[config.mk]
export PLATFORM = asap7
export DESIGN_NAME = imem_prog
export DESIGN_NICKNAME = d
export VERILOG_FILES = /design/src/rtl/imem_pkg.sv /design/src/rtl/imem_array.sv /design/src/rtl/imem_prog.sv
export SDC_FILE = /design/constraint.sdc
export NUM_CORES = 2
export LEC_CHECK = 0
export BUFFER_PORTS_ARGS = -buffer_cell BUFx2_ASAP7_75t_R
export CORE_UTILIZATION = 50
export CORNER = WC
export CTS_CLUSTER_DIAMETER = 15
export DETAILED_ROUTE_END_ITERATION = 12
export PLACE_DENSITY = 0.7
export SKIP_CTS_REPAIR_TIMING = 1
export SLEW_MARGIN = 20
export SYNTH_ARGS = -nofsm -noshare
export SYNTH_HDL_FRONTEND = slang
export SYNTH_SLANG_ARGS = --single-unit
[constraint.sdc]
# times in ps, capacitances in fF
create_clock -name clk -period 1360 [get_ports clk]
set_input_delay 340 -clock clk [delete_from_list [all_inputs] [get_ports clk]]
set_output_delay 340 -clock clk [all_outputs]
set_load 1 [all_outputs]
[src/rtl/imem_pkg.sv]
// Shared types and constants for the programmable instruction memory.
package imem_pkg;

  localparam logic [31:0] IMEM_NOP = 32'h0000_0013;  // addi x0, x0, 0

  typedef enum logic [1:0] {
    CLEAR = 2'd0,
    IDLE  = 2'd1,
    LOAD  = 2'd2
  } imem_state_e;

  typedef enum logic [1:0] {
    FAULT_NONE     = 2'd0,
    FAULT_MISALIGN = 2'd1,
    FAULT_RANGE    = 2'd2
  } fetch_fault_e;

endpackage

[src/rtl/imem_array.sv]
// DEPTH x DATA_W storage: one synchronous write port, one registered read port.
module imem_array #(
  parameter int              DATA_W  = 32,
  parameter int              DEPTH   = 64,
  parameter int              IDX_W   = $clog2(DEPTH),
  parameter logic [DATA_W-1:0] RD_INIT = '0
) (
  input  logic              clk,
  input  logic              reset,
  input  logic              we,
  input  logic [IDX_W-1:0]  waddr,
  input  logic [DATA_W-1:0] wdata,
  input  logic              re,
  input  logic [IDX_W-1:0]  raddr,
  output logic [DATA_W-1:0] rdata
);

  // Storage carries no reset; the owner sweeps it after reset instead.
  logic [DATA_W-1:0] mem [DEPTH];

  always_ff @(posedge clk) begin
    if (we) mem[waddr] <= wdata;
  end

  always_ff @(posedge clk) begin
    if (reset)   rdata <= RD_INIT;
    else if (re) rdata <= mem[raddr];
  end

endmodule

[src/rtl/imem_prog.sv]
// Programmable instruction memory: post-reset NOP sweep, streaming load port,
// and byte-addressed fetch with alignment/range fault reporting.
module imem_prog
  import imem_pkg::*;
#(
  parameter int DATA_W = 32,
  parameter int DEPTH  = 64,
  parameter int ADDR_W = 32,
  parameter int IDX_W  = $clog2(DEPTH)
) (
  input  logic              clk,
  input  logic              reset,
  input  logic              fetch_en,
  input  logic [ADDR_W-1:0] pc,
  output logic [DATA_W-1:0] instr_out,
  output logic              instr_valid,
  output logic [1:0]        fetch_fault,
  input  logic              prog_start,
  input  logic [IDX_W-1:0]  prog_base,
  input  logic              prog_valid,
  input  logic [DATA_W-1:0] prog_data,
  input  logic              prog_last,
  output logic              prog_ready,
  output logic              load_busy,
  output logic              load_done
);

  localparam logic [DATA_W-1:0] NOP      = DATA_W'(IMEM_NOP);
  localparam logic [IDX_W-1:0]  LAST_IDX = IDX_W'(DEPTH - 1);

  imem_state_e       state_q, state_d;
  logic [IDX_W-1:0]  clr_ptr, wr_ptr;
  fetch_fault_e      fault_q, fault_d;
  logic              accept, fetch_go;
  logic              we;
  logic [IDX_W-1:0]  waddr;
  logic [DATA_W-1:0] wdata, rdata;

  assign accept   = (state_q == LOAD) && prog_valid;
  assign fetch_go = (state_q == IDLE) && fetch_en;

  always_ff @(posedge clk) begin
    if (reset) state_q <= CLEAR;
    else       state_q <= state_d;
  end

  always_comb begin
    state_d = state_q;
    case (state_q)
      CLEAR:   if (clr_ptr == LAST_IDX)      state_d = IDLE;
      IDLE:    if (prog_start)               state_d = LOAD;
      LOAD:    if (accept && prog_last)      state_d = IDLE;
      default:                               state_d = CLEAR;
    endcase
  end

  // Pointers and handshake flags
  always_ff @(posedge clk) begin
    if (reset) begin
      clr_ptr   <= '0;
      wr_ptr    <= '0;
      load_done <= 1'b0;
    end else begin
      load_done <= accept && prog_last;
      if (state_q == CLEAR) clr_ptr <= clr_ptr + 1'b1;
      if (state_q == IDLE && prog_start) wr_ptr <= prog_base;
      else if (accept)                   wr_ptr <= wr_ptr + 1'b1;
    end
  end

  assign prog_ready = (state_q == LOAD);
  assign load_busy  = (state_q != IDLE);

  // Write port is owned by the sweep in CLEAR and by the loader in LOAD.
  always_comb begin
    we    = 1'b0;
    waddr = wr_ptr;
    wdata = prog_data;
    if (state_q == CLEAR) begin
      we    = 1'b1;
      waddr = clr_ptr;
      wdata = NOP;
    end else if (accept) begin
      we = 1'b1;
    end
  end

  // Misalignment outranks range.
  always_comb begin
    fault_d = FAULT_NONE;
    if (pc[1:0] != 2'b00)                fault_d = FAULT_MISALIGN;
    else if ((pc >> 2) >= ADDR_W'(DEPTH)) fault_d = FAULT_RANGE;
  end

  always_ff @(posedge clk) begin
    if (reset) begin
      fault_q     <= FAULT_NONE;
      instr_valid <= 1'b0;
    end else begin
      instr_valid <= fetch_go;
      if (fetch_go) fault_q <= fault_d;
    end
  end

  imem_array #(
    .DATA_W  (DATA_W),
    .DEPTH   (DEPTH),
    .IDX_W   (IDX_W),
    .RD_INIT (NOP)
  ) u_array (
    .clk   (clk),
    .reset (reset),
    .we    (we),
    .waddr (waddr),
    .wdata (wdata),
    .re    (fetch_go && fault_d == FAULT_NONE),
    .raddr (pc[IDX_W+1:2]),
    .rdata (rdata)
  );

  // The read register only updates on good fetches; faults mask it to NOP.
  assign instr_out   = (fault_q == FAULT_NONE) ? rdata : NOP;
  assign fetch_fault = fault_q;

endmodule

==> run summary <==
Status = completed
Crit path max fanout = 86
Final Cell Area = 1450 µm²
Final #Nets = 10800
R2R cell count = 9
Maxcap violations = 0
Placed cell count = 11100
Cell with the most instances after synthesis = DFFHQNx1
Clk buf depth = 3
Max VDD drop = 1.74 mV
Die width = 55.1 µm
Synthesized-area fraction occupied by adder cells = 0%
Compound-gate portion of the synthesized area = 24.4%
Cell Area, Synth = 1410 µm²
Cells along the critical path = BUFx8 -> BUFx5 -> BUFx6f -> NAND2x1 -> AO33x2 -> OR4x1 -> AO33x2 -> OA211x2 -> AO22x2
Vias per cell = 9.10
Clock Skews = 20.9 ps
Fin cells = 11400
Row count = 196
Cell mode on critical path = AO33x2
Drt drc = 0
Placed Area = 1380 µm²
Wirelength, routed = 41400 µm
TritonCTS buffer count = 115
Antenna Violating Nets Remaining = 0
Global-route M2 utilization = 35.4%
Min Tclk post-route = 959 ps
Final period utilization = 70.5%
GRT Total Usage = 15.6%
RePlAce Congestion = 0.621
Root buffer cell = BUFx16f
Clock Latency Late Sink = 154 ps
Final setup fails = 0
Req. time, crit path = 1493 ps
Worst setup path end = u_array.rdata[6]
Simple-Gate Fraction of Synth Area = 23.4%
Reg2reg end = u_array.mem[18][28]
CP delay by family, top = buffers and inverters
Area Overhead vs Synth = 2.80%
Critical R2R Launch = state_q[1]
Leading area contributor after synthesis = DFFHQNx1
WL/cell = 3.64 µm
Max-slew headroom = 12.6%
Largest net degree at the start of global routing = 99
Vias in the first global route = 87700
Cells after Synth = 11200
Vertical die dimension = 55.1 µm
Lkg Pwr = 19000 nW
Grt ovf = 0
GRT M3 Usage = 31.6%
Hold Crit Class = reg2reg
FILL cells = 13400
Number of H-tree levels = 3
Startpoint Class = input port
Worst R2R Setup Slack = 425 ps
Share of the synthesized area in the top cell type = 43.4%
M4 usage = 6.41%
Detailed Route Iter0 Violations = 3286
Unrepaired setup endpoints after global routing = no
Seq/Total Area, Yosys = 43.4%
GRT busiest layer = M2
Clock-pin slew on the worst setup and hold paths = 22 ps
CTS tree = built
YS warnings = 1
Main combinational cell family by area after synthesis = compound AO/OA/AOI/OAI gates
Slowest cell delay on critical path = 114 ps
Total clock sinks = 2098
First-pass GRT wire length = 57500 µm
Number of detailed-route iterations in the first pass = 5
Worst-margin pin slew = 280 ps
Worst Path Arrival = 1092 ps
XOR/XNOR Fraction of Synth Area = 0.0455%
Top post-synthesis cells by area = DFFHQNx1 (43%), AO21x1 (13%), NAND2x1 (7.4%)
Top Ports = 114
Library cells used by synthesis = 40
Buf+Inv Stages, Crit Path = 3
Inserted Diodes = 0
Initial Utilization = 50.3%
Final Hold Viols = 0
Critical path's slowest cell = BUFx5
CP startpoint = pc[3]
P per Cell Area = 2130 nW/µm²
DPL Wire Length = 25900 µm
Async set-reset flop share out of synthesis = 0%
Share of cells above drive strength 1 = 21.9%
Sum Neg Setup Slack = 0 ps
CP Depth = 9
Yosys reg bits = 2098
Avg Synthesized Cell Area = 0.125 µm²
Top post-synthesis cells by count = DFFHQNx1 (2098), AO21x1 (2079), NAND2x1 (1197)
Port bufs = 113
Syn_nets = 11300
Core area = 2810 µm²
Die ar. = 3040 µm²
Via count = 104000
Worst setup path class = in2reg
Endpoint class of the critical path = flip-flop
Fmax = 1040 MHz
Hold WS = 79.8 ps
Final slew viol count = 0
Synth Flop Type = DFFHQNx1
[metrics by stage]
stage / utilization (%) / power (mW) / setup WS [ps]
6_report: 51.7 / 3.09 / 401
3_3_place_gp: 49.0 / 1.80 / 312
4_1_cts: 51.5 / 3.08 / 448
5_1_grt: 51.7 / 3.13 / 403
3_5_place_dp: 49.1 / 1.81 / 314
2_1_floorplan: - / 1.76 / 589
[final cells by class]
class / instances / area, µm² / area share (%)
clock buffers: 190 / 62.0 / 4.28
inverters: 857 / 37.8 / 2.61
clock inverters: 21 / 3.05 / 0.210
repair buffers: 419 / 42.1 / 2.90
flip-flops and latches: 2098 / 612 / 42.2
multi-input cells: 7202 / 676 / 46.6
well taps: 590 / 17.2 / 1.19
[per-layer routing]
metal  vias up  wire length (µm)
M1       36600                 -
M2       57600             13700
M3        8718             19600
M4         622              6780
M5          30              1260
M6           2                30
M7           -                 1
[report_power, final]
group | internal, mW | switching, mW | total (mW) | leakage, nW
sequential | 1.49 | 0.0201 | 1.51 | 6260
clock | 0.802 | 0.520 | 1.32 | 1410
combinational | 0.107 | 0.135 | 0.253 | 11300
[cells in the final DEF, fill, tap and decap left out, drive strengths merged, types with 3 or more instances in the layout]
master   count
DFFHQN    2098
AO21      2080
NAND2     1197
NOR2      1120
OA211      884
INV        875
AND3       641
BUF        609
AND2       406
OA21       238
OR3        173
OR4        112
OR2         82
AO33        57
AOI211      37
OA33        32
OAI21       31
AO221       24
AOI21       21
AO22        16
OR5         14
AO32        11
AOI22        5
AO222        4
OA222        4
XNOR2        4
AND4         3
OA22         3
CKINVDC      3
[registers in the layout, indices dropped and copies added (netlist names)]
signal	cells
state_q	2
load_done	1
wr_ptr	6
u_array.mem	2048
instr_valid	1
fetch_fault	2
u_array.rdata	32
clr_ptr	6
[logic make-up (layout without fill, tap and decap cells)]
logic type / Yosys count / in the layout
flip-flops: 2098 / 2098
AND/OR/NAND/NOR: 3750 / 3750
XOR/XNOR: 4 / 4
AO/OA/AOI/OAI: 3448 / 3448
buffers and inverters: 1949 / 1487
[how the worst min path moves through the flow]
stage                       startpoint  cells past startpoint                 end
floorplan           u_array.mem[0][30]                      1  u_array.mem[0][30]
global placement    u_array.mem[0][30]                      1  u_array.mem[0][30]
detailed placement  u_array.mem[0][30]                      1  u_array.mem[0][30]
CTS                 u_array.mem[0][30]                      1  u_array.mem[0][30]
global route        u_array.mem[0][30]                      1  u_array.mem[0][30]
finish              u_array.mem[0][30]                      1  u_array.mem[0][30]
No activity file was read; power rests on OpenSTA's default activity.
